[config.mk]
export PLATFORM = asap7
export DESIGN_NAME = multicycle_core
export DESIGN_NICKNAME = d
export VERILOG_FILES = /design/src/rtl/multicycle_core.sv
export SDC_FILE = /design/constraint.sdc
export NUM_CORES = 2
export LEC_CHECK = 0
export ABC_AREA = 1
export BUFFER_PORTS_ARGS = -buffer_cell BUFx2_ASAP7_75t_R
export CORE_MARGIN = 2
export CORE_UTILIZATION = 47
export CORNER = TC
export CTS_CLUSTER_SIZE = 8
export DETAILED_ROUTE_END_ITERATION = 8
export GPL_TIMING_DRIVEN = 0
export PLACE_DENSITY_LB_ADDON = 0.1
export REMOVE_ABC_BUFFERS = 1
export SYNTH_ARGS = -nofsm -noshare
export SYNTH_HDL_FRONTEND = slang
export SYNTH_SLANG_ARGS = --single-unit
[constraint.sdc]
# times in ps, capacitances in fF
create_clock -name clk -period 2080 [get_ports clk]
set_input_delay 208 -clock clk [delete_from_list [all_inputs] [get_ports clk]]
set_output_delay 208 -clock clk [all_outputs]
set_load 0.5 [all_outputs]
[src/rtl/multicycle_core.sv]
// Multi-cycle RV32I subset core with one unified req/ready memory port.
// Optional perf counters: define MULTICYCLE_CORE_PERF_CNT_EN.
module multicycle_core #(
   parameter int          NREGS    = 32,
   parameter logic [31:0] RESET_PC = 32'h0000_0000,
   parameter int          ADDR_W   = 32
) (
   input  logic              clk,
   input  logic              reset,
   output logic              mem_req,
   output logic              mem_we,
   output logic [ADDR_W-1:0] mem_addr,
   output logic [31:0]       mem_wdata,
   input  logic [31:0]       mem_rdata,
   input  logic              mem_ready,
   output logic [31:0]       pc_out,
   output logic              trap
`ifdef MULTICYCLE_CORE_PERF_CNT_EN
   ,
   output logic [63:0]       cycle_cnt,
   output logic [63:0]       instret_cnt
`endif
);

   localparam int RW = (NREGS == 16) ? 4 : 5;

   typedef enum logic [2:0] {
      S_FETCH, S_DECODE, S_EXEC, S_MEM, S_WB, S_TRAP
   } state_e;

   state_e state_q, state_d;

   logic [31:0] pc_q, pc_d;
   logic [31:0] ir_q, ir_d;
   logic [31:0] a_q, a_d;
   logic [31:0] b_q, b_d;
   logic [31:0] imm_q, imm_d;
   logic [31:0] old_pc_q, old_pc_d;
   logic [31:0] alu_q, alu_d;
   logic [31:0] mdr_q, mdr_d;
   logic [31:0] regs_q [NREGS];
   logic [31:0] regs_d [NREGS];

   logic [6:0] opc, f7;
   logic [2:0] f3;
   logic [4:0] rd, rs1, rs2;
   logic [31:0] imm_i, imm_s, imm_b;

   assign opc = ir_q[6:0];
   assign rd  = ir_q[11:7];
   assign f3  = ir_q[14:12];
   assign rs1 = ir_q[19:15];
   assign rs2 = ir_q[24:20];
   assign f7  = ir_q[31:25];

   assign imm_i = {{20{ir_q[31]}}, ir_q[31:20]};
   assign imm_s = {{20{ir_q[31]}}, ir_q[31:25], ir_q[11:7]};
   assign imm_b = {{19{ir_q[31]}}, ir_q[31], ir_q[7],
                   ir_q[30:25], ir_q[11:8], 1'b0};

   logic is_r, is_addi, is_lw, is_sw, is_beq;
   logic idx_bad, illegal;

   always_comb begin
      is_r    = (opc == 7'b0110011) &&
                (((f7 == 7'b0000000) &&
                  (f3 == 3'b000 || f3 == 3'b010 ||
                   f3 == 3'b110 || f3 == 3'b111)) ||
                 ((f7 == 7'b0100000) && (f3 == 3'b000)));
      is_addi = (opc == 7'b0010011) && (f3 == 3'b000);
      is_lw   = (opc == 7'b0000011) && (f3 == 3'b010);
      is_sw   = (opc == 7'b0100011) && (f3 == 3'b010);
      is_beq  = (opc == 7'b1100011) && (f3 == 3'b000);
      // Only the index fields a format actually uses are range-checked.
      idx_bad = (NREGS == 16) && (
         (is_r && (rd[4] || rs1[4] || rs2[4])) ||
         ((is_addi || is_lw) && (rd[4] || rs1[4])) ||
         ((is_sw || is_beq) && (rs1[4] || rs2[4])));
      illegal = !(is_r || is_addi || is_lw || is_sw || is_beq)
                || idx_bad;
   end

   logic [31:0] op_a, op_b, alu_res;
   logic op_sub, op_and, op_or, op_slt, br_eq;

   always_comb begin
      op_a   = is_beq ? old_pc_q : a_q;
      op_b   = is_r ? b_q : imm_q;
      op_sub = is_r && (f3 == 3'b000) && f7[5];
      op_and = is_r && (f3 == 3'b111);
      op_or  = is_r && (f3 == 3'b110);
      op_slt = is_r && (f3 == 3'b010);
      br_eq  = (a_q == b_q);
      unique case (1'b1)
         op_sub:  alu_res = op_a - op_b;
         op_and:  alu_res = op_a & op_b;
         op_or:   alu_res = op_a | op_b;
         op_slt:  alu_res = {31'b0, $signed(op_a) < $signed(op_b)};
         default: alu_res = op_a + op_b;
      endcase
   end

   always_ff @(posedge clk or negedge reset) begin
      if (!reset) begin
         state_q  <= S_FETCH;
         pc_q     <= RESET_PC;
         ir_q     <= '0;
         a_q      <= '0;
         b_q      <= '0;
         imm_q    <= '0;
         old_pc_q <= '0;
         alu_q    <= '0;
         mdr_q    <= '0;
         for (int i = 0; i < NREGS; i++) regs_q[i] <= '0;
      end else begin
         state_q  <= state_d;
         pc_q     <= pc_d;
         ir_q     <= ir_d;
         a_q      <= a_d;
         b_q      <= b_d;
         imm_q    <= imm_d;
         old_pc_q <= old_pc_d;
         alu_q    <= alu_d;
         mdr_q    <= mdr_d;
         regs_q   <= regs_d;
      end
   end

   always_comb begin
      state_d = state_q;
      unique case (state_q)
         S_FETCH:  if (mem_ready) state_d = S_DECODE;
         S_DECODE: state_d = illegal ? S_TRAP : S_EXEC;
         S_EXEC: begin
            unique case (1'b1)
               is_beq:
                  state_d = (br_eq && alu_res[1:0] != 2'b00)
                            ? S_TRAP : S_FETCH;
               is_lw, is_sw:
                  state_d = (alu_res[1:0] != 2'b00) ? S_TRAP : S_MEM;
               default: state_d = S_WB;
            endcase
         end
         S_MEM:   if (mem_ready) state_d = is_sw ? S_FETCH : S_WB;
         S_WB:    state_d = S_FETCH;
         default: state_d = S_TRAP;
      endcase
   end

   always_comb begin
      pc_d     = pc_q;
      ir_d     = ir_q;
      a_d      = a_q;
      b_d      = b_q;
      imm_d    = imm_q;
      old_pc_d = old_pc_q;
      alu_d    = alu_q;
      mdr_d    = mdr_q;
      regs_d   = regs_q;
      unique case (state_q)
         S_FETCH: begin
            if (mem_ready) begin
               ir_d = mem_rdata;
               pc_d = pc_q + 32'd4;
            end
         end
         S_DECODE: begin
            a_d      = regs_q[rs1[RW-1:0]];
            b_d      = regs_q[rs2[RW-1:0]];
            old_pc_d = pc_q - 32'd4;
            unique case (1'b1)
               is_sw:   imm_d = imm_s;
               is_beq:  imm_d = imm_b;
               default: imm_d = imm_i;
            endcase
         end
         S_EXEC: begin
            alu_d = alu_res;
            if (is_beq && br_eq && alu_res[1:0] == 2'b00)
               pc_d = alu_res;
         end
         S_MEM: begin
            if (mem_ready && !is_sw) mdr_d = mem_rdata;
         end
         S_WB: begin
            if (rd != 5'd0)
               regs_d[rd[RW-1:0]] = is_lw ? mdr_q : alu_q;
         end
         default: ;
      endcase
   end

   logic              req_c, we_c;
   logic [ADDR_W-1:0] addr_c;
   logic [31:0]       wdata_c;

   always_comb begin
      req_c   = 1'b0;
      we_c    = 1'b0;
      addr_c  = '0;
      wdata_c = '0;
      trap    = (state_q == S_TRAP);
      unique case (state_q)
         S_FETCH: begin
            req_c  = 1'b1;
            addr_c = pc_q[ADDR_W-1:0];
         end
         S_MEM: begin
            req_c   = 1'b1;
            we_c    = is_sw;
            addr_c  = alu_q[ADDR_W-1:0];
            wdata_c = b_q;
         end
         default: ;
      endcase
   end

   // Gated by reset so the bus idles the instant reset asserts.
   assign mem_req   = req_c & reset;
   assign mem_we    = we_c & reset;
   assign mem_addr  = reset ? addr_c : '0;
   assign mem_wdata = reset ? wdata_c : '0;
   assign pc_out    = pc_q;

`ifdef MULTICYCLE_CORE_PERF_CNT_EN
   logic [63:0] cycle_cnt_q, cycle_cnt_d;
   logic [63:0] instret_cnt_q, instret_cnt_d;
   logic        retire;

   always_comb begin
      retire = (state_d == S_FETCH) &&
               (state_q == S_WB || state_q == S_EXEC ||
                state_q == S_MEM);
      cycle_cnt_d   = (state_q == S_TRAP) ? cycle_cnt_q
                                          : cycle_cnt_q + 64'd1;
      instret_cnt_d = retire ? instret_cnt_q + 64'd1 : instret_cnt_q;
   end

   always_ff @(posedge clk or negedge reset) begin
      if (!reset) begin
         cycle_cnt_q   <= '0;
         instret_cnt_q <= '0;
      end else begin
         cycle_cnt_q   <= cycle_cnt_d;
         instret_cnt_q <= instret_cnt_d;
      end
   end

   assign cycle_cnt   = cycle_cnt_q;
   assign instret_cnt = instret_cnt_q;
`endif

endmodule
==> After elaboration in Yosys (flattened, before gate mapping) <==
Cells that the tools add are included.
{ "word_totals": {"reg_bits": 1264, "wordCells": 146, "inputBits": 35, "output_inout_bits": 99} }
{ "op_classes": {"eq_ne": 18, "addsub": 4, "bitwise_logic": 7, "muxes": 31, "n_reduce_logical": 40, "n_lt_le_gt_ge": 5} }
{ "ops": {"columns": ["operator", "n"], "rows": [
  ["bitwise mux 1024 bit", 1],
  ["2-to-1 mux 32 bit", 13],
  ["binary-select mux 32 bit (select 5 bit)", 2],
  ["demux 32 bit (select 5 bit)", 1],
  ["one-hot mux 32 bit (2 select lines)", 2],
  ["one-hot mux 32 bit (4 select lines)", 1],
  ["adder 32 x 3 -> 32 bit, second input constant", 1],
  ["adder 32 bit", 1],
  ["AND 32 bit", 1],
  ["equality test 32 bit", 1],
  ["< comparator 32 bit", 1],
  ["bitwise OR 32 bit", 1],
  ["subtractor 32 x 3 -> 32 bit, second input constant", 1],
  ["subtractor 32 bit", 1],
  ["one-hot mux 12 bit (2 select lines)", 1],
  ["equality test 7 x 6 -> 1 bit, second input constant", 3],
  [">= comparator 6 bit, second input constant", 3],
  ["2-to-1 mux 3 bit", 6],
  ["inverter 5 -> 6 bit", 3],
  ["logical AND 1 bit", 17],
  ["one-hot mux 3 bit (5 select lines)", 1],
  ["equality test 3 bit, second input constant", 4],
  ["equality test 3 x 2 -> 1 bit, second input constant", 3],
  ["logical OR 1 bit", 8],
  ["other kinds (18)", 28]
]} }

==> Longest topological paths before layout <==
{ "depth": {"ltp_word": 15, "depth_mapped": 31, "mapped_depth_nobuf": 29} }

==> Worst setup path after synthesis <==
Ideal clock, no wire load.
{ "synth_path": {"path_kind": "reg-to-reg", "start": "register ir_q[12]", "end": "register pc_q[5] (netlist: pc_out[5])", "path_stages_with_launch": 27, "n_path_buf": 5, "period_less_slack_ps": 738.9, "arrival_time_ps": 710.4, "t_required_ps": 2051.5, "setup_slack_ps": 1341.1, "setup_time_ps": 28.5, "path_cell_list": "DFFASRHQNx1 > INVx2 > NAND2x1 > AOI21x1 > BUFx6f > OAI21x1 > BUFx6f > BUFx3 > OA21x2 > NOR2x1 > NOR2x1 > INVx1 > AO21x1 > AO21x1 > AOI21x1 > OA211x2 > FAx1 > INVx1 > AO32x1 > AOI21x1 > AND2x2 > NAND2x1 > AND2x2 > BUFx3 > BUFx3 > NOR2x1 > AOI22x1"} }
{ "synth_between": {"elab_chain_len": 14, "elab_cells_between_ends": 32, "classes_between": "add/sub: 2; order compare: 1; eq/ne: 4; mux: 5; bitwise: 2; reduce/logical: 18"} }
{ "synth_rtl": {"columns": ["item", "line_no", "source"], "rows": [
  ["from (decl)", "34", "logic [31:0] ir_q, ir_d;"],
  ["from (signal assigned)", "118", "ir_q <= ir_d;"],
  ["equality test 3 x 2 -> 1 bit / zero test 3 bit (equally long branches)", null, null],
  ["logical OR 1 bit (2 in a row)", "67", "(f3 == 3'b000 || f3 == 3'b010 ||"],
  ["logical OR 1 bit", "68", "f3 == 3'b110 || f3 == 3'b111)) ||"],
  ["logical AND 1 bit", "66", "(((f7 == 7'b0000000) &&"],
  ["logical OR 1 bit", "68", null],
  ["logical AND 1 bit", "65", "is_r = (opc == 7'b0110011) &&"],
  ["2-to-1 mux 32 bit / logical AND 1 bit (equally long branches)", "88, 89", null],
  ["adder 32 bit, or another cell as far along", "99", "default: alu_res = op_a + op_b;"],
  ["one-hot mux 32 bit (4 select lines)", "94", "unique case (1'b1)"],
  ["zero test 2 bit", "179", "if (is_beq && br_eq && alu_res[1:0] == 2'b00)"],
  ["logical AND 1 bit", "179", null],
  ["inequality test 2 bit (no source line)", null, null],
  ["AND reduction 3 bit (no source line)", null, null],
  ["to (signal assigned)", "117", "pc_q <= pc_d;"],
  ["to (decl)", "33", "logic [31:0] pc_q, pc_d;"]
]} }
Parallel ways exist; a longest one is shown, timed or not. The select of a mux whose other input is x is not followed.
A chain may end at the register's enable or synchronous reset.

==> Final worst setup path <==
{ "layout_path": {"start": "register ir_q[6]", "end": "register pc_q[28] (netlist: pc_out[28])"} }
{ "layout_between": {"elab_chain_len": 9, "elab_cells_between_ends": 24, "classes_between": "add/sub: 2; order compare: 1; eq/ne: 3; mux: 5; bitwise: 2; reduce/logical: 11"} }
{ "layout_rtl": {"columns": ["item", "line_no", "source"], "rows": [
  ["equality test 7 bit / equality test 7 x 6 -> 1 bit (equally long branches)", "73, 65", null],
  ["logical AND 1 bit (on tied branches)", "73, 65", null],
  ["2-to-1 mux 32 bit, or another cell as far along", "87", "op_a = is_beq ? old_pc_q : a_q;"],
  ["adder 32 bit, or another cell as far along", "99", null],
  ["one-hot mux 32 bit (4 select lines)", "94", null],
  ["zero test 2 bit", "179", null],
  ["logical AND 1 bit", "179", null],
  ["inequality test 2 bit (no source line)", null, null],
  ["AND reduction 3 bit (no source line)", null, null]
]} }
Parallel ways exist; a longest one is shown, timed or not. The select of a mux whose other input is x is not followed.

==> metrics <==
number of I/O pins=134; worst min-delay path class=reg -> reg; Critical Path End=pc_out[28]$_DFFE_PN0P_; worst-case setup margin in the final layout=815 ps; antenna cell count=0; setup repair after global routing missed its margin=false; most used cells in the layout excluding fill and tap cells=AO21x1_ASAP7_75t_R (3119), NOR2x1_ASAP7_75t_R (1311), DFFASRHQNx1_ASAP7_75t_R (1232), TIEHIx1_ASAP7_75t_R (1232), NAND2x1_ASAP7_75t_R (617); Layout fillers=approximately 13k; placeable core region=about 2500 µm²; Clock Power Share=about 73%; Post-CTS Repair Setup Buffers=0; transition time at the pin with the least slew margin=~290 ps; number of standard-cell rows in the floorplan=183; worst slew margin relative to its limit=10.4%; number of buffer cells added on primary ports=between 100 and 150; drt first pass iters=6; area taken by multi-input logic gates=a little over 600 µm²; floorplan die height=53.7 µm; largest net degree at the start of global routing=101; PnR Total Power=1.61 mW; total track usage=roughly 16%; most used flip-flop cell after synthesis=DFFASRHQNx1_ASAP7_75t_R; net switching power figure=approximately 0.37 mW; final cycle utilization of the critical path=roughly three fifths; endpoint kind of the worst setup timing path=register; cell count after placement=10.5k; sw frac=22.8%; number of nets in the layout=a little over 10k; overall die area=about 2900 µm²; internal power=approximately 1.2 mW; average size of a mapped cell=around 0.13 µm²; startpoint types=register; part of the power in combinational logic=under 10%; sequential group share of total power=around 24%; result of the run=completed; number of buffers on the longest clock path=3; final hold violations=0; global route overflow=0; Non-Filler Cell Area, Final=between 1000 and 1500 µm²; pins over their slew limit=0; VDD IR max=a little over 0.9 mV; total number of vias=between 90k and 100k; vias in the first global route=between 80k and 90k; final routed DRC violation total=0; Placer Congestion=between 0.6 and 0.7; synthesis-to-finish area growth=17.0%; cell at the root of the clock tree=BUFx16f_ASAP7_75t_R; Arr. time, crit path=around 1400 ps; post-layout minimum cycle time=1265 ps; critical-path maximum fanout=29; Reg2Reg Capture Point=pc_out[28]$_DFFE_PN0P_; Initial Util=47.4%; r2r setup slk=815 ps; Clock Skews=16.4 ps; count of nets left with antenna violations after detail routing=0; per-cell routed wire length=between 3 and 4 µm; number of warning messages in the yosys log=1; Hold-fix buffers, CTS=0; startpoint of the most critical register-to-register path=ir_q[6]$_DFFE_PN0P_; post-synthesis sequential area ratio=40.2%; required arrival time at the worst endpoint=roughly 2200 ps; post-synthesis cell count=9012; post-synthesis instance area=around 1200 µm²; fraction of registers with async set/reset=100%; count of endpoints failing setup in the final report=0; DIE WIDTH=around 54 µm; fraction of layout instances using a drive strength above 1=roughly 13%; most common cell after layout, fill and taps aside=AO21x1_ASAP7_75t_R; TritonCTS clock tree=built; Distinct cells, synth=47; number of max-capacitance violations reported=0; wire length of the first global-routing pass=55400 µm; Worst-path clk slew=approximately 11 ps; number of sinks handled by clock tree synthesis=approximately 1.2k; combined flip-flop and latch cell area=approximately 470 µm²; Total Neg Setup Slack=0 ps; maximum clock rate=~790 MHz; final WL=about 40000 µm; insertion delay of the later-clocked pin in the worst-skew pair=between 100 and 150 ps; total leakage power=between 1000 and 1500 nW; Place WS=867 ps; register bit count reported by yosys=about 1.2k; Crit. Startpoint=ir_q[6]$_DFFE_PN0P_; Slowest Stage Delay on Critical Path=between 100 and 150 ps; master of the slowest instance on the critical path=OAI21x1_ASAP7_75t_R; placed inst area=~1300 µm²; Pwr per Cell Area=roughly 1200 nW/µm²; number of buffers created by CTS=171; via density per instance=approximately 9; Crit Path Class=reg -> reg; detailed placer's ending HPWL=between 20000 and 30000 µm; post-cts repair resize count=0; length in cells of the worst reg-to-reg path=27; Final Instance Count excl. Fillers=~11k; iteration-0 DRC count of the detailed router=2761; # H-tree levels=4
==> sequential cells by signal, summed over array words and instances, names as in the netlist <==
| register | count |
|---|---|
| pc_out | 32 |
| a_q | 32 |
| regs_q | 992 |
| state_q | 3 |
| alu_q | 32 |
| mdr_q | 32 |
| ir_q | 32 |
| old_pc_q | 32 |
| b_q | 32 |
| imm_q | 13 |
==> synth_stat cells, types with 27 or more instances <==
cell type                   n  area [µm²]
INVx1_ASAP7_75t_R         435        19.0
BUFx2_ASAP7_75t_R         779        56.8
AOI21x1_ASAP7_75t_R       124        14.5
AO32x1_ASAP7_75t_R        107        12.5
AO21x1_ASAP7_75t_R       3119         273
OA21x2_ASAP7_75t_R        308        31.4
DFFASRHQNx1_ASAP7_75t_R  1232         467
NAND2x1_ASAP7_75t_R       617        54.0
OAI21x1_ASAP7_75t_R       248        28.9
AND3x1_ASAP7_75t_R        123        10.8
NAND2x2_ASAP7_75t_R        27        3.94
NOR2x1_ASAP7_75t_R       1311         115
AND2x2_ASAP7_75t_R         88        7.70
AO221x1_ASAP7_75t_R       190        27.7
XOR2x2_ASAP7_75t_R         46        7.38
==> critical path, delay by kind of cell, from the launching register on <==
kind / cells / cell delay, ps
and+or+nand+nor: 13 / 493
AOI/OAI and AO/OA: 9 / 368
buffers and inverters: 4 / 193
DFF: 1 / 97
adders and majority gates: 1 / 21
==> worst min path at each step <==
stage	to	cells past startpoint	from	slack, ps
detailed placement	old_pc_q[23]$_DFFE_PN0P_	1	old_pc_q[23]$_DFFE_PN0P_	57
CTS	old_pc_q[23]$_DFFE_PN0P_	1	old_pc_q[23]$_DFFE_PN0P_	57
global placement	old_pc_q[19]$_DFFE_PN0P_	1	old_pc_q[19]$_DFFE_PN0P_	57
floorplan	old_pc_q[19]$_DFFE_PN0P_	1	old_pc_q[19]$_DFFE_PN0P_	54
global route	alu_q[28]$_DFFE_PN0P_	1	alu_q[28]$_DFFE_PN0P_	58
finish	old_pc_q[23]$_DFFE_PN0P_	1	old_pc_q[23]$_DFFE_PN0P_	56
==> cell families after synthesis <==
kind of cell / synth area share (%)
AOI/OAI and AO/OA: 34.1
adders and majority gates: 0.0978
DFF: 40.2
other: 0.00376
buffers and inverters: 6.94
xor gates and xnor gates: 0.911
and+or+nand+nor: 17.8
==> metal layers <==
metal  wire length [µm]  GRT usage [%]  up-vias  part of all wire [%]
M5                 1170           3.10       21                   2.9
M7                    0              0        -                     0
M1                    -              -    32000                     -
M3                20000           33.5     8571                    50
M4                 5800           4.77      853                    14
M2                13100           36.4    54600                    33
M6                   12              0        4                 0.030
==> through the flow <==
stage,hold WS (ps),util [%]
3_5_place_dp,56.8,52.1
5_1_grt,58.3,55.4
3_3_place_gp,56.6,48.1
6_report,56.1,55.4
4_1_cts,56.8,55.4
2_1_floorplan,54.0,-
==> power by group through the flow <==
stage / logic (mW) / clock network [mW] / registers [mW]
2_1_floorplan: 0.0164 / 0 / 0.398
3_3_place_gp: 0.0333 / 0 / 0.400
3_5_place_dp: 0.0382 / 0 / 0.397
4_1_cts: 0.0382 / 1.18 / 0.390
5_1_grt: 0.0419 / 1.21 / 0.390
6_report: 0.0392 / 1.18 / 0.390
==> layout make-up <==
class | instances | share of cell area [%]
well taps | 458 | 0.982
multi-input cells | 6512 | 45.2
clock buffers | 176 | 5.65
flip-flops and latches | 1232 | 34.3
clock inverters | 10 | 0.257
inverters | 464 | 1.57
repair buffers | 589 | 8.04
tie cells | 1232 | 3.96
No activity file was read; power rests on OpenSTA's default activity.
